--- config.mk ---
export PLATFORM = ihp-sg13g2
export DESIGN_NAME = frac_tick_gen
export DESIGN_NICKNAME = d
export VERILOG_FILES = /design/src/rtl/frac_tick_pkg.sv /design/src/rtl/tick_subdivider.sv /design/src/rtl/frac_tick_gen.sv
export SDC_FILE = /design/constraint.sdc
export NUM_CORES = 1
export LEC_CHECK = 0
export BUFFER_PORTS_ARGS = -buffer_cell sg13g2_buf_2
export CORE_MARGIN = 20
export CORE_UTILIZATION = 55
export CTS_CLUSTER_DIAMETER = 40
export CTS_CLUSTER_SIZE = 8
export DETAILED_ROUTE_END_ITERATION = 6
export HOLD_SLACK_MARGIN = 0.1
export PLACE_DENSITY_LB_ADDON = 0.15
export SETUP_SLACK_MARGIN = 0.4
export SLEW_MARGIN = 20
export SYNTH_ARGS = -nofsm -noshare
export SYNTH_HDL_FRONTEND = slang
export SYNTH_SLANG_ARGS = --single-unit
--- constraint.sdc ---
create_clock -name clock -period 2.2 [get_ports clock]
set_input_delay 0.44 -clock clock [delete_from_list [all_inputs] [get_ports clock]]
set_output_delay 0.44 -clock clock [all_outputs]
set_load 0.1 [all_outputs]
--- src/rtl/frac_tick_pkg.sv ---
// Shared constants for the fractional tick generator: fixed-point unit,
// smallest legal divisor and the power-on divisor (27 MHz -> 48 kHz).
package frac_tick_pkg;

    localparam int DEF_RESET_DIV = 9000;

    function automatic int one_f(input int frac_w);
        return 1 << frac_w;
    endfunction

    function automatic int min_div_f(input int frac_w);
        return 2 << frac_w;
    endfunction

endpackage

--- src/rtl/tick_subdivider.sv ---
// Counts incoming ticks modulo SUB_N and flags the tick that wraps the count.
// sub_tick is registered so it lines up with the registered tick of the parent.
module tick_subdivider
    import frac_tick_pkg::*;
#(
    parameter int SUB_N = 64
) (
    input  logic clock,
    input  logic reset,
    input  logic tick_in,
    output logic sub_tick
);

    localparam int CW = $clog2(SUB_N);
    localparam logic [CW-1:0] LAST = CW'(SUB_N - 1);

    logic [CW-1:0] cnt_q, cnt_d;
    logic          sub_q, sub_d;

    always_comb begin
        cnt_d = cnt_q;
        sub_d = 1'b0;
        if (tick_in) begin
            if (cnt_q == LAST) begin
                cnt_d = '0;
                sub_d = 1'b1;
            end else begin
                cnt_d = cnt_q + 1'b1;
            end
        end
    end

    always_ff @(posedge clock) begin
        if (reset) begin
            cnt_q <= '0;
            sub_q <= 1'b0;
        end else begin
            cnt_q <= cnt_d;
            sub_q <= sub_d;
        end
    end

    assign sub_tick = sub_q;

endmodule

--- src/rtl/frac_tick_gen.sv ---
// Fractional-N tick generator: a phase accumulator advances by ONE per enabled
// cycle and wraps at the Q(INT_W).(FRAC_W) divisor, giving an average tick period of D.
module frac_tick_gen
    import frac_tick_pkg::*;
#(
    parameter int INT_W     = 16,
    parameter int FRAC_W    = 4,
    parameter int RESET_DIV = DEF_RESET_DIV,
    parameter int SUB_N     = 64
) (
    input  logic                    clock,
    input  logic                    reset,
    input  logic                    en,
    input  logic [INT_W+FRAC_W-1:0] div_in,
    input  logic                    div_load,
    output logic                    tick,
    output logic                    sub_tick,
    output logic                    div_busy,
    output logic                    div_err
);

    localparam int DW = INT_W + FRAC_W;
    localparam int PW = DW + 1;
    localparam logic [PW-1:0] ONE_P = PW'(one_f(FRAC_W));
    localparam logic [PW-1:0] MIN_P = PW'(min_div_f(FRAC_W));

    logic [PW-1:0] p_q, p_d, p_inc;
    logic [DW-1:0] d_q, d_d, pend_q, pend_d;
    logic          pend_v_q, pend_v_d;
    logic          tick_q, err_q, err_d;
    logic          wrap, load_ok;

    // One spare bit keeps p + ONE exact even when D sits near full scale.
    assign p_inc   = p_q + ONE_P;
    assign wrap    = en && (p_inc >= {1'b0, d_q});
    assign load_ok = ({1'b0, div_in} >= MIN_P);

    always_comb begin
        p_d      = p_q;
        d_d      = d_q;
        pend_d   = pend_q;
        pend_v_d = pend_v_q;
        err_d    = 1'b0;
        if (en) begin
            p_d = wrap ? (p_inc - {1'b0, d_q}) : p_inc;
            if (wrap && pend_v_q) begin
                d_d      = pend_q;
                pend_v_d = 1'b0;
            end
        end else if (pend_v_q) begin
            // While stopped there is no wrap to wait for: switch now and restart phase.
            d_d      = pend_q;
            p_d      = '0;
            pend_v_d = 1'b0;
        end
        // A load in the same cycle as a wrap waits for the following wrap.
        if (div_load) begin
            if (load_ok) begin
                pend_d   = div_in;
                pend_v_d = 1'b1;
            end else begin
                err_d = 1'b1;
            end
        end
    end

    always_ff @(posedge clock) begin
        if (reset) begin
            p_q      <= '0;
            d_q      <= DW'(RESET_DIV);
            pend_q   <= '0;
            pend_v_q <= 1'b0;
            tick_q   <= 1'b0;
            err_q    <= 1'b0;
        end else begin
            p_q      <= p_d;
            d_q      <= d_d;
            pend_q   <= pend_d;
            pend_v_q <= pend_v_d;
            tick_q   <= wrap;
            err_q    <= err_d;
        end
    end

    tick_subdivider #(.SUB_N(SUB_N)) u_sub (
        .clock    (clock),
        .reset    (reset),
        .tick_in  (wrap),
        .sub_tick (sub_tick)
    );

    assign tick     = tick_q;
    assign div_busy = pend_v_q;
    assign div_err  = err_q;

endmodule

--- ihp-sg13g2_excerpts/config.mk ---
# From ihp-sg13g2/config.mk (excerpt)
# The design's config.mk overrides what is set with ?=.
export DONT_USE_CELLS += \
sg13g2_lgcp_1 \
sg13g2_sighold \
sg13g2_slgcp_1 \
sg13g2_dfrbp_2
export IO_PLACER_V ?= Metal2
export IO_PLACER_H ?= Metal3
export CORE_MARGIN ?= 17.5
export PLACE_DENSITY ?= 0.65
export MIN_ROUTING_LAYER    ?= Metal2
export MAX_ROUTING_LAYER    ?= Metal5
--- ihp-sg13g2_excerpts/tech.lef ---
# From ihp-sg13g2/lef/sg13g2_tech.lef (excerpt)
LAYER Metal2
  TYPE ROUTING ;
  DIRECTION VERTICAL ;
  PITCH 0.48 ;
  WIDTH 0.20 ;
END Metal2
LAYER Metal3
  TYPE ROUTING ;
  DIRECTION HORIZONTAL ;
  PITCH 0.42 ;
  WIDTH 0.20 ;
END Metal3
LAYER Metal4
  TYPE ROUTING ;
  DIRECTION VERTICAL ;
  PITCH 0.48 ;
  WIDTH 0.20 ;
END Metal4
LAYER Metal5
  TYPE ROUTING ;
  DIRECTION HORIZONTAL ;
  PITCH 0.42 ;
  WIDTH 0.20 ;
END Metal5
# From ihp-sg13g2/lef/sg13g2_stdcell.lef (excerpt)
SITE CoreSite
  CLASS CORE ;
  SIZE 0.48 BY 3.78 ;
END CoreSite
--- ihp-sg13g2_excerpts/setRC.tcl ---
# From ihp-sg13g2/setRC.tcl (excerpt)
# kohm/um and pF/um, for estimates until the routed wires are extracted.
set_layer_rc -layer Metal2 -resistance 2.53519E-03 -capacitance 1.69121E-04
set_layer_rc -layer Metal3 -resistance 1.54329E-03 -capacitance 1.82832E-04
set_layer_rc -layer Metal4 -resistance 6.31424E-04 -capacitance 1.66454E-04
set_layer_rc -layer Metal5 -resistance 6.84051E-04 -capacitance 8.57431E-05
set_wire_rc -signal -resistance 2.07259E-03 -capacitance 1.73072E-04
set_wire_rc -clock -resistance 2.48603E-03 -capacitance 1.44812E-04
--- ihp-sg13g2_excerpts/cells.lib ---
/* Parts of the Liberty data used for synthesis and timing (excerpt, values as in the source).
   Cells: for some kinds of gate, the type with the most total area after synthesis of run 1. Some
   cells of the worst setup path after layout of run 1 are included. Delay tables are given for some
   arcs of that path, cut to the rows and columns near its slews and loads. Of an arc's conditions,
   only those that set its delay on the path are kept. The other tables are samples, cut to their
   first index points. Other cells, attributes and tables are omitted. */
/* ihp-sg13g2/lib/sg13g2_stdcell_typ_1p20V_25C.lib */
library (sg13g2_stdcell_typ_1p20V_25C) {
  delay_model : table_lookup;
  capacitive_load_unit (1,pf);
  leakage_power_unit : "1pW";
  time_unit : "1ns";
  voltage_unit : "1V";
  nom_temperature : 25;
  nom_voltage : 1.2;
  operating_conditions (sg13g2_stdcell_typ_1p20V_25C) {
    process : 1;
    temperature : 25;
    voltage : 1.2;
  }
  lu_table_template (TIMING_DELAY_7x7ds1) {
    variable_1 : input_net_transition;
    variable_2 : total_output_net_capacitance;
  }
  power_lut_template (passive_POWER_7x1ds1) {
    variable_1 : input_transition_time;
  }
  cell (sg13g2_a21oi_1) {
    area : 9.072;
    cell_leakage_power : 114.477;
    pin (Y) {
      direction : "output";
      function : "!((A1*A2)+B1)";
      max_capacitance : 0.3;
    }
    pin (A1) {
      direction : "input";
      capacitance : 0.00301392;
      rise_capacitance : 0.00298592;
      fall_capacitance : 0.00304192;
    }
    pin (A2) {
      direction : "input";
      capacitance : 0.00304949;
      rise_capacitance : 0.00309582;
      fall_capacitance : 0.00300316;
    }
    pin (B1) {
      direction : "input";
      capacitance : 0.00287829;
      rise_capacitance : 0.0029488;
      fall_capacitance : 0.00280779;
    }
  }
  cell (sg13g2_a221oi_1) {
    area : 14.5152;
    pin (Y) {
      direction : "output";
      function : "!((A1*A2)+(B1*B2)+C1)";
      max_capacitance : 0.3;
      timing () {
        related_pin : "B2";
        timing_sense : negative_unate;
        timing_type : combinational;
        when : "(A1 * !A2 * B1 * !C1)";
        cell_rise (TIMING_DELAY_7x7ds1) {
          index_1 ("0.0186, 0.0966");
          index_2 ("0.001, 0.0234");
          values ( \
            "0.107336, 0.3069", \
            "0.136267, 0.33759" \
          );
        }
      }
    }
    pin (A1) {
      direction : "input";
      capacitance : 0.00296655;
      rise_capacitance : 0.00294125;
      fall_capacitance : 0.00299185;
    }
    pin (A2) {
      direction : "input";
      capacitance : 0.00300247;
      rise_capacitance : 0.00305076;
      fall_capacitance : 0.00295419;
    }
    pin (B1) {
      direction : "input";
      capacitance : 0.00292453;
      rise_capacitance : 0.00291621;
      fall_capacitance : 0.00293285;
    }
    pin (B2) {
      direction : "input";
      capacitance : 0.00302059;
      rise_capacitance : 0.00308525;
      fall_capacitance : 0.00295594;
    }
    pin (C1) {
      direction : "input";
      capacitance : 0.0028559;
      rise_capacitance : 0.00293337;
      fall_capacitance : 0.00277843;
    }
  }
  cell (sg13g2_dfrbpq_1) {
    area : 48.9888;
    cell_leakage_power : 510.516;
    pin (Q) {
      direction : "output";
      function : "IQ";
      max_capacitance : 0.3;
    }
    pin (CLK) {
      direction : "input";
      capacitance : 0.00276968;
      rise_capacitance : 0.00296935;
      fall_capacitance : 0.00253673;
      internal_power () {
        rise_power (passive_POWER_7x1ds1) {
          index_1 ("0.0186, 0.0966, 0.174");
          values ( \
            "0.0110468, 0.0106605, 0.0106869" \
          );
        }
      }
    }
    pin (D) {
      direction : "input";
      capacitance : 0.00141962;
      rise_capacitance : 0.00140953;
      fall_capacitance : 0.00142972;
    }
    pin (RESET_B) {
      direction : "input";
      capacitance : 0.00508666;
      rise_capacitance : 0.00509659;
      fall_capacitance : 0.00507838;
    }
    ff (IQ,IQN) {
      clear : "RESET_B'";
      clocked_on : "CLK";
      next_state : "D";
    }
  }
  cell (sg13g2_nand2_1) {
    area : 7.2576;
    cell_leakage_power : 81.2456;
    pin (Y) {
      direction : "output";
      function : "!(A*B)";
      max_capacitance : 0.3;
    }
    pin (A) {
      direction : "input";
      capacitance : 0.00288593;
      rise_capacitance : 0.00292764;
      fall_capacitance : 0.00284422;
    }
    pin (B) {
      direction : "input";
      capacitance : 0.00297812;
      rise_capacitance : 0.00309603;
      fall_capacitance : 0.0028602;
    }
  }
  cell (sg13g2_nand3_1) {
    area : 9.072;
    pin (Y) {
      direction : "output";
      function : "!(A*B*C)";
      max_capacitance : 0.3;
      timing () {
        related_pin : "B";
        timing_sense : negative_unate;
        timing_type : combinational;
        cell_rise (TIMING_DELAY_7x7ds1) {
          index_1 ("0.0186, 0.0966");
          index_2 ("0.001, 0.0234");
          values ( \
            "0.0295372, 0.0930953", \
            "0.057047, 0.136423" \
          );
        }
      }
    }
    pin (A) {
      direction : "input";
      capacitance : 0.00287977;
      rise_capacitance : 0.00291574;
      fall_capacitance : 0.0028438;
    }
    pin (B) {
      direction : "input";
      capacitance : 0.00300949;
      rise_capacitance : 0.00311491;
      fall_capacitance : 0.00290407;
    }
    pin (C) {
      direction : "input";
      capacitance : 0.00297917;
      rise_capacitance : 0.00310025;
      fall_capacitance : 0.00285809;
    }
  }
  cell (sg13g2_o21ai_1) {
    area : 9.072;
    cell_leakage_power : 126.64;
    pin (Y) {
      direction : "output";
      function : "!((A1+A2)*B1)";
      max_capacitance : 0.3;
      timing () {
        related_pin : "A1";
        timing_sense : negative_unate;
        timing_type : combinational;
        cell_rise (TIMING_DELAY_7x7ds1) {
          index_1 ("0.0186, 0.0966");
          index_2 ("0.001, 0.0234");
          values ( \
            "0.0668415, 0.223627", \
            "0.0953483, 0.256032" \
          );
        }
      }
    }
    pin (A1) {
      direction : "input";
      capacitance : 0.00337155;
      rise_capacitance : 0.00346418;
      fall_capacitance : 0.00327892;
    }
    pin (A2) {
      direction : "input";
      capacitance : 0.0033406;
      rise_capacitance : 0.00352754;
      fall_capacitance : 0.00315366;
    }
    pin (B1) {
      direction : "input";
      capacitance : 0.00320963;
      rise_capacitance : 0.00329962;
      fall_capacitance : 0.00311964;
    }
  }
  cell (sg13g2_xnor2_1) {
    area : 14.5152;
    cell_leakage_power : 194.767;
    pin (Y) {
      direction : "output";
      function : "!(A^B)";
      max_capacitance : 0.3;
      timing () {
        related_pin : "B";
        timing_sense : non_unate;
        timing_type : combinational;
        cell_rise (TIMING_DELAY_7x7ds1) {
          index_1 ("0.0186, 0.0966");
          index_2 ("0.001, 0.0234");
          values ( \
            "0.04714, 0.18021", \
            "0.0754391, 0.216223" \
          );
        }
      }
    }
    pin (A) {
      direction : "input";
      capacitance : 0.00562179;
      rise_capacitance : 0.00565498;
      fall_capacitance : 0.0055886;
    }
    pin (B) {
      direction : "input";
      capacitance : 0.00508831;
      rise_capacitance : 0.00510961;
      fall_capacitance : 0.00506701;
    }
  }
}
# == The excerpt's cells in the synthesized netlist of run 1 ==
# synth_cell_usage
lib_cell,count,total_area_um2
dfrbpq_1,71,3478.2
nand2_1,142,1030.6
a21oi_1,81,734.8
o21ai_1,65,589.7
xnor2_1,34,493.5
a221oi_1,20,290.3
nand3_1,29,263.1
types not in the excerpt (26),335,3216.4
all cells,777,10096.6

# == Worst setup path after layout of run 1, arc by arc ==
# Loads are pin plus wire capacitance. Wire resistance can move a delay away from a plain table lookup.
# layout_path_start
path_type,register to register
launch_clock_arrival_ns,0.3282
# layout_arcs
lib_cell,pins,edge_in_out,wire_delay_in_ns,input_transition_ns,load_pF,cell_delay_ns,t_out_ns
dfrbpq_2,CLK -> Q,rise -> fall,0.0000,0.0338,0.0124,0.1896,0.5178
buf_4,A -> X,fall -> fall,0.0001,0.0323,0.0120,0.0766,0.5946
buf_8,A -> X,fall -> fall,0.0002,0.0244,0.0467,0.0813,0.6761
nand3_1,B -> Y,fall -> rise,0.0012,0.0321,0.0139,0.0724,0.7496
buf_1,A -> X,rise -> rise,0.0001,0.0744,0.0151,0.1150,0.8647
nand2_1,B -> Y,rise -> fall,0.0001,0.0701,0.0035,0.0625,0.9273
nor4_1,B -> Y,fall -> rise,0.0000,0.0422,0.0059,0.1770,1.1043
or4_1,B -> X,rise -> rise,0.0001,0.1629,0.0096,0.1592,1.2636
buf_1,A -> X,rise -> rise,0.0001,0.0524,0.0041,0.0733,1.3370
o21ai_1,A1 -> Y,rise -> fall,0.0000,0.0277,0.0034,0.0597,1.3968
buf_2,A -> X,fall -> fall,0.0000,0.0523,0.0261,0.1103,1.5071
o21ai_1,A1 -> Y,fall -> rise,0.0006,0.0523,0.0108,0.1485,1.6562
a21o_1,A1 -> X,rise -> rise,0.0001,0.1492,0.0042,0.1440,1.8003
nand4_1,B -> Y,rise -> fall,0.0000,0.0352,0.0040,0.1009,1.9012
a221oi_1,B2 -> Y,fall -> rise,0.0000,0.0833,0.0104,0.2161,2.1174
buf_2,A -> X,rise -> rise,0.0002,0.1930,0.0220,0.1553,2.2729
mux2_1,S -> X,rise -> fall,0.0004,0.0594,0.0066,0.1725,2.4459
xnor2_1,B -> Y,fall -> rise,0.0000,0.0441,0.0092,0.1061,2.5520
mux2_1,S -> X,rise -> fall,0.0002,0.1052,0.0071,0.1922,2.7443
a21oi_1,A1 -> Y,fall -> rise,0.0001,0.0458,0.0098,0.1088,2.8532
# layout_capture
arrival_ns,2.8534
required_ns,2.3891
slack_ns,-0.4643

==> results of run 1 <==
power by group:
group / total (mW) / switching (mW) / internal, mW
sequential: 2.13 / 0.120 / 2.01
combinational: 4.38 / 2.09 / 2.29
clock: 0.949 / 0.389 / 0.560
total: 7.46 / 2.60 / 4.86
critical path, stage by stage (launching register included):
cell	delay, ps
dfrbpq_2	190
buf_4	80
buf_8	80
nand3_1	70
buf_1	110
nand2_1	60
nor4_1	180
or4_1	160
buf_1	70
o21ai_1	60
buf_2	110
o21ai_1	150
a21o_1	140
nand4_1	100
a221oi_1	220
buf_2	160
mux2_1	170
xnor2_1	110
mux2_1	190
a21oi_1	110
flip-flops by register name, indices dropped and copies added, names as in the netlist:
name / flops
u_sub.sub_tick: 1
u_sub.cnt_q: 6
div_err: 1
pend_q: 20
d_q: 20
p_q: 21
div_busy: 1
tick: 1
Yosys cell counts (all sizes together):
master  number  share of area (%)
and4         1               0.14
and3         3               0.38
or4          5               0.72
nand4       11                1.2
tiehi        1              0.072
xor2         8                1.2
a21o        18                2.3
inv         38                2.0
nand2      142                 10
nor2b        7               0.63
nor3        19                1.9
nand2b       8               0.72
o21ai       65                5.8
a21oi       83                7.6
dfrbpq      71                 34
and2        12                1.1
a221oi      20                2.9
a22oi       15                1.6
xnor2       34                4.9
nor4        13                1.4
nor2        70                5.2
nand3       29                2.6
or3          6               0.75
mux2        12                2.2
nand3b       5               0.63
or2         11               0.99
buf         70                6.6
per-stage QoR:
step | std cells | setup slack [ps] | hold slack (ps) | power (mW) | TNS [ps]
floorplan | 847 | -60.2 | 270 | 4.38 | -225
global placement | 1005 | -201 | 284 | 5.02 | -2760
detailed placement | 1005 | -318 | 286 | 5.11 | -7320
CTS | 1094 | -204 | 264 | 6.84 | -4630
global route | 1125 | -637 | 249 | 7.85 | -23990
finish | 1125 | -464 | 277 | 7.46 | -15800
cells by family after synthesis:
| family | count (synthesis) | share of synthesized area [%] |
|---|---|---|
| xor+xnor | 42 | 6.04 |
| mux | 12 | 2.16 |
| flops | 71 | 34.4 |
| simple gates | 342 | 28.5 |
| buf+inv | 108 | 8.66 |
| other cells | 1 | 0.0719 |
| compound gates | 201 | 20.2 |
routing by layer:
layer	share of wire, %	global-route usage, %	wire length, um	up-vias
Metal5	0.043	0	11	-
Metal3	39	15.0	9920	431
Metal4	10	1.16	2680	2
Metal1	-	-	-	3327
Metal2	51	28.1	12900	3039
layout make-up:
class | instances | area share (%)
multi-input combinational | 597 | 45.0
sequential | 71 | 25.5
timing repair buffer | 322 | 21.0
tie | 71 | 3.77
clock buffer | 17 | 2.87
inverter | 38 | 1.51
clock inverter | 9 | 0.358
what timing repair did:
item | in CTS | in global routing
setup buffers | 63 | 31
setup endpoints to repair | 50 | 50
resized for setup | 69 | 34
pin swaps | 68 | 42
worst min-delay path by stage:
stage	start	to	slack, ps	depth (start not counted)
floorplan	u_sub.cnt_q[5]	u_sub.sub_tick	270	2
global route	div_in[3]	pend_q[3]	250	3
global placement	u_sub.cnt_q[5]	u_sub.sub_tick	280	2
detailed placement	u_sub.cnt_q[5]	u_sub.sub_tick	290	2
finish	div_in[3]	pend_q[3]	280	3
CTS	div_in[3]	pend_q[3]	260	3
==> impl_summary.txt, run 1 <==
----------------------------------------------------
[Place]
  IO buf count ... 27
  GPL Wtd Cong ... 0.533
  HPWL after detailed placement ... 17000 um
  Placed inst area ... 12000 um2

[Global routing]
  Combined global-route utilization of all metal layers ... 10.6%
  Grt total ovfl ... 0
  Via count of the first global-routing pass ... 6244
  Wire length of the first global-routing pass ... 38300 um
  Largest net degree at the start of global routing ... 17
  Antenna violations before repair ... 0

[Die]
  Ports placed on the boundary ... 28
  Starting density of the core ... 56.6%
  Count of inserted tapcells ... 0
  Core Rows ... 35
  Horizontal extent of the die ... 175 um
  Vertical die dimension ... 175 um
  Core Footprint ... 17800 um2
  Die outline area ... 30800 um2

[Synthesis]
  Syn avg cell area ... 13.0 um2
  Count of unique library cells instantiated by Yosys ... 33
  Sequential fraction of the synthesis area ... 34.4%
  Post-synthesis register bit count ... 71
  Gate count of the mapped netlist ... 777
  Number of warnings reported in the yosys synthesis log ... 1
  Area of the mapped netlist ... 10100 um2

[Clocking]
  Max H-tree Level ... 4
  Clock latency on the worst-skew pair ... 330 ps
  Cell at the root of the clock tree ... buf_4
  Clock transition at the registers of the reported paths ... 40 ps
  Count of hold-fix buffers inserted at cts ... 0
  Total clock buffers created by CTS ... 17
  TritonCTS clock tree ... done
  Maximum buffer depth of the clock tree ... 2
  Number of sinks on the clock net ... 71

[Timing]
  Final-report hold violation count ... 0
  Max-fanout violation count ... 1
  Max Clock Skew ... 4.52 ps
  PnR worst setup slack ... -464 ps
  Slew margin rel. ... 80.6%
  Clock period minus worst slack ... 2660 ps
  Max Clk Rate ... 0.375 GHz
  Measured slew at the worst slew-check pin ... 487 ps
  Final Slew Violations ... 0
  Number of setup violations in the final report ... 50
  RSZ-0062 raised after global routing ... yes
  Final clock period utilization by the worst path ... 121%

[Final layout]
  End-of-flow core utilization ... 76.6%
  Proportion of layout cells with a drive suffix above 1 ... 17.8%
  Top library cells by usage in the layout, fill and taps aside ... 242 x buf_1, 94 x nand2_1, 71 x tiehi
  Diode insertion count for antenna repair ... 0
  Area of the multi-input gates ... 6150 um2
  Most frequent standard cell in the layout excluding fill and tap cells ... buf_1
  Cell area after layout ... 13700 um2
  Filler cells ... 776
  Count of nets after finishing ... 1142
  Area added between synthesis and finish ... 35.4%
  Sequential cell area ... 3490 um2

[Route]
  Routed via count ... 6799
  Total wire length ... 25500 um
  DR WL/cell ... 22.7 um
  First-pass DRT Iterations ... 5
  Average vias per placed instance ... 6.04
  Remaining design rule violation count ... 0
  Initial detailed-routing violation count ... 547
  Detail Route Antenna Nets ... 0

[Min path]
  Path class of the lowest-slack min-delay path ... primary input to register

[Flow run]
  Max-cap check violation count ... 0

[Setup path]
  Origin of the worst setup path ... p_q[4]
  Required time reported for the critical path endpoint ... 2390 ps
  Startpoint types ... register
  FF-to-FF path depth ... 19
  Worst setup path class ... register to register
  Endpoint arrival time on the critical path ... 2850 ps
  Worst Path Max Fanout ... 8
  R2r startpoint ... p_q[4]
  Reg2reg setup slack ... -460 ps
  Worst reg2reg path endpoint ... p_q[14]
  Worst setup path end ... p_q[14]
  Critical path capture point type ... register

[Run status]
  Violated checks ... fanout limit, setup timing
  Status ... complete, but fails checks

[Power and ir drop]
  Worst VDD drop ... 12.7 mV
  Total power divided by cell area ... 545 nW/um2
  Pleak ... 353 nW

----------------------------------------------------
No activity file was read; power rests on OpenSTA's default activity.
==> run 2, diff against run 1 <==
PLACE_DENSITY = 0.74   (was unset)
PLACE_DENSITY_LB_ADDON = unset   (was 0.15)
==> run 2 against run 1 <==
  * The run still ends with fanout limit, setup timing unresolved
  * Combinational power about the same
  * Maximum frequency about the same
  * Non-clock buffer count decreased by 24
  * First-iteration DRC count decreased by 12%
  * Final area decreased by 1.0%
  * Setup slack about the same
  * Largest power group unchanged
  * Highest routed layer unchanged
==> impl_summary.txt, run 2 (same netlist as run 1, synthesis figures left out) <==
----------------------------------------------------
[Route]
  DR WL/cell ... 22.8 um (+0.19%)
  First-pass DRT Iterations ... 5 (unchanged)
  Routed wl Metal3 ... 9760 um (-1.7%)
  Total wire length ... 25000 um (-1.9%)
  Remaining design rule violation count ... 0 (unchanged)
  Routed via count ... 6737 (-0.91%)
  Metal2 routed wirelength after detailed routing ... 12600 um (-2.5%)
  Average vias per placed instance ... 6.12 (+1.2%)
  Detail Route Antenna Nets ... 0 (unchanged)
  Initial detailed-routing violation count ... 483 (-12%)
  Detailed-routed wire length on Metal4 ... 2630 um (-1.7%)

[Clocking]
  Count of hold-fix buffers inserted at cts ... 0 (unchanged)
  Total clock buffers created by CTS ... 17 (unchanged)
  Clock transition at the registers of the reported paths ... 30 ps (about the same)
  TritonCTS clock tree ... done
  Number of sinks on the clock net ... 71 (unchanged)
  Clock latency on the worst-skew pair ... 330 ps (about the same)
  Max H-tree Level ... 4 (unchanged)
  Cell at the root of the clock tree ... buf_4
  Maximum buffer depth of the clock tree ... 2 (unchanged)

[Final layout]
  Most frequent standard cell in the layout excluding fill and tap cells ... buf_1
  Sequential cell area ... 3490 um2 (about the same)
  Diode insertion count for antenna repair ... 0 (unchanged)
  Top library cells by usage in the layout, fill and taps aside ... 207 x buf_1, 109 x nand2_1, 71 x tiehi
  Regs by FF count ... p_q (21), d_q (20), pend_q (20)
  Area added between synthesis and finish ... 34.0%
  End-of-flow core utilization ... 75.8% (-0.79 points)
  Number of flip-flops under the largest register name ... 21 (unchanged)
  Count of nets after finishing ... 1118 (-2.1%)
  Most flop-heavy register ... p_q
  Proportion of layout cells with a drive suffix above 1 ... 17.5% (-0.25 points)
  Area of the multi-input gates ... 6080 um2 (-1.2%)
  Filler cells ... 775 (-0.13%)

[Timing]
  PnR worst setup slack ... -464 ps (-0.0880 ps)
  Measured slew at the worst slew-check pin ... 397 ps (-90.3 ps)
  Final clock period utilization by the worst path ... 121% (about the same)
  Max-fanout violation count ... 1 (unchanged)
  Max Clock Skew ... 9.78 ps (+5.26 ps)
  Max Clk Rate ... 0.375 GHz (about the same)
  RSZ-0062 raised after global routing ... yes
  Final-report hold violation count ... 0 (unchanged)
  Final Slew Violations ... 0 (unchanged)
  Number of setup violations in the final report ... 49 (-2.0%)
  Slew margin rel. ... 84.2% (+3.6 points)
  Clock period minus worst slack ... 2660 ps (+0.0880 ps)

[Power and ir drop]
  Worst VDD drop ... 17.1 mV (+34%)
  Total power of the final layout ... 7.42 mW (-0.46%)
  Pleak ... 365 nW (+3.4%)
  Total power divided by cell area ... 549 nW/um2 (+0.59%)

[Die]
  Vertical die dimension ... 175 um (unchanged)
  Core Rows ... 35 (unchanged)
  Ports placed on the boundary ... 28 (unchanged)
  Starting density of the core ... 56.6% (unchanged)
  Core Footprint ... 17800 um2 (unchanged)
  Count of inserted tapcells ... 0 (unchanged)
  Horizontal extent of the die ... 175 um (unchanged)
  Die outline area ... 30800 um2 (unchanged)

[Place]
  IO buf count ... 27 (unchanged)
  GPL Wtd Cong ... 0.529 (-0.79%)
  Post-Place Worst Slack ... -345 ps (-26.3 ps)
  HPWL after detailed placement ... 17100 um (+0.64%)

[Setup path]
  Worst setup path class ... register to register
  Cell at the slowest stage of the critical path ... dfrbpq_2
  Required time reported for the critical path endpoint ... 2400 ps (about the same)
  Max stage delay on crit path ... 210 ps (about the same)
  Endpoint arrival time on the critical path ... 2870 ps (+20 ps)
  Startpoint types ... register
  Critical path capture point type ... register
  Worst Path Max Fanout ... 7 (-1)
  Dominant cell type by count on the critical path ... buf_1

[Flow run]
  Max-cap check violation count ... 0 (unchanged)

[Global routing]
  Via count of the first global-routing pass ... 6068 (-2.8%)
  Combined global-route utilization of all metal layers ... 10.0% (-0.60 points)
  Antenna violations before repair ... 0 (unchanged)
  Wire length of the first global-routing pass ... 36800 um (-3.9%)
  Largest net degree at the start of global routing ... 17 (unchanged)
  Grt total ovfl ... 0 (unchanged)

[Min path]
  Path class of the lowest-slack min-delay path ... primary input to register

[Run status]
  Violated checks ... fanout limit, setup timing
  Status ... complete, but fails checks

----------------------------------------------------
run 2: cell count changes in the layout (fill, tap and decap cells not counted), sizes merged:
| cell | before | now |
|---|---|---|
| buf | 339 | 315 |
run 2: worst paths after layout:
kind              cells after the start  slack, ps      start   endpoint
setup / recovery                     30       -460     p_q[4]     p_q[5]
hold / removal                        3        280  div_in[2]  pend_q[2]
hold reg to reg                       2        300  pend_q[1]     d_q[1]
setup reg to reg                     30       -460     p_q[4]     p_q[5]
run 2: stage by stage:
step	area (um2)	hold slack [ps]	cells	TNS [ps]
floorplan	10900	270	847	-225
global placement	12000	279	1006	-1760
detailed placement	12000	293	1006	-4260
CTS	12800	266	1063	-2650
global route	13500	258	1101	-17450
finish	13500	281	1101	-11500
run 2: layout make-up:
type	count	share of cell area [%]
repair buffers	298	20.7
clock buffers	17	2.90
inverters	38	1.53
multi-input cells	597	44.9
flip-flops and latches	71	25.8
tie cells	71	3.81
clock inverters	9	0.362
run 2: power breakdown:
group	internal [mW]	total (mW)	switching, mW
clock network	0.560	0.951	0.391
registers	2.01	2.12	0.117
logic	2.29	4.35	2.06
run 2: worst max-delay path, delay by kind of cell (launching register included):
family	cells	cell delay [ps]
simple gates	3	220
flops	1	210
buf+inv	23	1770
compound gates	3	220
mux	1	120
run 2: what timing repair did:
| action | in CTS | in global routing |
|---|---|---|
| hold endpoints to repair | 0 | 0 |
| pin swaps | 54 | 56 |
| gates cloned | 0 | 0 |
| endpoints found under the setup margin | 50 | 50 |
| resized for setup | 32 | 61 |
| setup buffers | 31 | 38 |
run 2: metal layers:
metal / part of all wire (%) / global-route usage (%)
Metal2: 50 / 26.8
Metal3: 39 / 14.3
Metal4: 11 / 0.515
Metal5: 0.19 / 0
==> run 3, diff against run 2 <==
ABC_CLOCK_PERIOD_IN_PS = 2200   (was unset)
GPL_TIMING_DRIVEN = 0   (was unset)
==> run 3 against run 2 <==
  * Non-clock buffer count is 17 lower
  * Sequential power decreased by 2%
  * Register-to-register slack is essentially flat
  * Core utilization is 3.3 points higher
  * The flow still finishes with violations (fanout limit, setup timing)
  * Sequential share of layout area shrank 1.1 points
  * Count of clock-buffer cells in the layout unchanged
  * Worst hold slack got worse by 2.9 ps
  * First-iteration DRC count grew 13%
  * Clock power about the same
  * Highest routed layer unchanged
==> impl_summary.txt, run 3 (same netlist as run 1, synthesis figures left out) <==
----------------------------------------------------
[Route]
  Routed via count ... 6796 (+0.88%)
  Average vias per placed instance ... 6.27 (+2.5%)
  Detail Route Antenna Nets ... 0 (unchanged)
  Total wire length ... 26800 um (+6.9%)
  Metal2 routed wirelength after detailed routing ... 13300 um (+5.4%)
  DR WL/cell ... 24.7 um (+8.5%)
  Initial detailed-routing violation count ... 545 (+13%)
  Remaining design rule violation count ... 0 (unchanged)
  Detailed-routed wire length on Metal4 ... 2990 um (+14%)
  Routed wl Metal3 ... 10400 um (+6.7%)
  First-pass DRT Iterations ... 4 (-1)

[Setup path]
  Reg2reg setup slack ... -480 ps (about the same)
  Origin of the worst setup path ... p_q[7]
  R2r startpoint ... p_q[7]
  Critical path capture point type ... register
  Worst setup path class ... register to register
  Worst reg2reg path endpoint ... p_q[17]
  Startpoint types ... register
  Critical path depth ... 23 (-23%)
  Crit path buffers/inverters ... 15 (-35%)
  Sequence of cells on the critical path ... buf_8 -> nand4_1 -> buf_4 -> buf_2 -> nor4_2 -> xnor2_1 -> buf_1 -> buf_1 -> buf_1 -> buf_1 -> buf_1 -> buf_2 -> inv_2 -> o21ai_1 -> nand3_1 -> buf_1 -> buf_1 -> buf_1 -> buf_1 -> buf_1 -> nand3_1 -> or3_1 -> nand4_1
  Worst Path Max Fanout ... 6 (-1)
  Max stage delay on crit path ... 200 ps (about the same)
  FF-to-FF path depth ... 23 (-23%)
  Cell at the slowest stage of the critical path ... xnor2_1
  Worst setup path end ... p_q[17]
  Required time reported for the critical path endpoint ... 2390 ps (about the same)
  Cell family contributing the most delay on the critical path ... buffers and inverters
  Dominant cell type by count on the critical path ... buf_1
  Endpoint arrival time on the critical path ... 2870 ps (about the same)

[Clocking]
  Number of sinks on the clock net ... 71 (unchanged)
  TritonCTS clock tree ... done
  Cell at the root of the clock tree ... buf_4
  Max H-tree Level ... 4 (unchanged)
  Total clock buffers created by CTS ... 17 (unchanged)
  Clock transition at the registers of the reported paths ... 40 ps (about the same)
  Maximum buffer depth of the clock tree ... 2 (unchanged)
  Count of hold-fix buffers inserted at cts ... 0 (unchanged)
  Clock latency on the worst-skew pair ... 330 ps (about the same)

[Min path]
  Path class of the lowest-slack min-delay path ... primary input to register

[Global routing]
  Antenna violations before repair ... 0 (unchanged)
  Grt total ovfl ... 0 (unchanged)
  Via count of the first global-routing pass ... 6183 (+1.9%)
  Largest net degree at the start of global routing ... 17 (unchanged)
  Wire length of the first global-routing pass ... 39800 um (+7.9%)
  Combined global-route utilization of all metal layers ... 11.0% (+0.98 points)

[Timing]
  Max-fanout violation count ... 1 (unchanged)
  Final clock period utilization by the worst path ... 122% (+0.55 points)
  Slew margin rel. ... 81.3% (-2.9 points)
  Final-report hold violation count ... 0 (unchanged)
  Clock period minus worst slack ... 2680 ps (+12.0 ps)
  Max Clock Skew ... 7.45 ps (-2.33 ps)
  Measured slew at the worst slew-check pin ... 468 ps (+71.5 ps)
  Final-layout worst hold slack ... 278 ps (-2.87 ps)
  Number of setup violations in the final report ... 50 (+2.0%)
  PnR worst setup slack ... -476 ps (-12.0 ps)
  Final setup TNS ... -17770 ps (-6270 ps)
  RSZ-0062 raised after global routing ... yes
  Max Clk Rate ... 0.374 GHz (-0.45%)
  Final Slew Violations ... 0 (unchanged)

[Final layout]
  End-of-flow core utilization ... 79.1% (+3.3 points)
  Most flop-heavy register ... p_q
  Count of nets after finishing ... 1101 (-1.5%)
  Most frequent standard cell in the layout excluding fill and tap cells ... buf_1
  Cell area after layout ... 14100 um2 (+4.3%)
  Number of flip-flops under the largest register name ... 21 (unchanged)
  Top library cells by usage in the layout, fill and taps aside ... 162 x buf_1, 100 x nand2_1, 71 x tiehi
  Regs by FF count ... p_q (21), d_q (20), pend_q (20)
  Area added between synthesis and finish ... 39.7%
  Proportion of layout cells with a drive suffix above 1 ... 22.3% (+4.8 points)
  Filler cells ... 682 (-12%)
  Diode insertion count for antenna repair ... 0 (unchanged)

[Power and ir drop]
  Worst VDD drop ... 32.4 mV (+90%)
  Pleak ... 358 nW (-2.0%)
  Total power divided by cell area ... 577 nW/um2 (+5.2%)

[Run status]
  Violated checks ... fanout limit, setup timing
  Status ... complete, but fails checks

[Die]
  Core Rows ... 35 (unchanged)
  Horizontal extent of the die ... 175 um (unchanged)
  Vertical die dimension ... 175 um (unchanged)
  Die outline area ... 30800 um2 (unchanged)
  Core Footprint ... 17800 um2 (unchanged)
  Ports placed on the boundary ... 28 (unchanged)
  Starting density of the core ... 56.6% (unchanged)
  Count of inserted tapcells ... 0 (unchanged)

[Place]
  Placed inst area ... 11400 um2 (-5.1%)
  Post-Place Worst Slack ... -943 ps (-598 ps)
  GPL Wtd Cong ... 0.526 (-0.53%)
  IO buf count ... 25 (-7.4%)
  HPWL after detailed placement ... 17600 um (+2.6%)

[Flow run]
  Max-cap check violation count ... 0 (unchanged)

----------------------------------------------------
-- run 3: changes by cell type in the layout (fill, tap and decap cells not counted), sizes merged --
cell,before,now
buf,315,298
-- run 3: worst min-delay path by stage --
stage,startpoint,to,slack [ps],cells past startpoint
after floorplan,u_sub.cnt_q[5],u_sub.sub_tick,270,2
after global placement,u_sub.cnt_q[5],u_sub.sub_tick,280,2
after detailed placement,pend_q[11],d_q[11],290,2
after CTS,div_in[0],pend_q[0],270,3
after global routing,div_in[2],pend_q[2],250,3
final,div_in[2],pend_q[2],280,3
-- run 3: through the flow --
stage          std cells  total power, mW
2_1_floorplan        847             4.38
3_3_place_gp         872             4.87
3_5_place_dp         914             5.05
4_1_cts             1038             7.42
5_1_grt             1084             8.50
6_report            1084             8.15
-- run 3: final cells by class --
| cell class | count | area, um2 | area share, % |
|---|---|---|---|
| multi-input cells | 597 | 6190 | 43.8 |
| flip-flops and latches | 71 | 3480 | 24.7 |
| repair buffers | 211 | 2370 | 16.8 |
| plain buffers | 70 | 904 | 6.40 |
| tie cells | 71 | 515 | 3.65 |
| clock buffers | 17 | 392 | 2.78 |
| inverters | 38 | 210 | 1.49 |
| clock inverters | 9 | 49.0 | 0.347 |
-- run 3: routing by layer --
layer   vias up  global-route usage [%]  part of all wire, %
Metal3      504                    15.5                   39
Metal5        -                       0                 0.27
Metal2     3038                    29.0                   50
Metal4       13                    1.19                   11
Metal1     3241                       -                    -
-- run 3: repair_timing --
action / CTS / global route
resized for setup: 118 / 62
pin swaps: 71 / 54
gates cloned: 0 / 0
endpoints found under the setup margin: 50 / 50
setup buffers: 98 / 46
-- run 3: worst min-delay path, stage by stage --
cell and delay [ps]:
buf_2 60, nand2_1 30, a21oi_1 50
-- run 3: where the power goes --
group,internal (mW),switching [mW]
clock network,0.560,0.391
logic,2.83,2.30
registers,2.00,0.0698
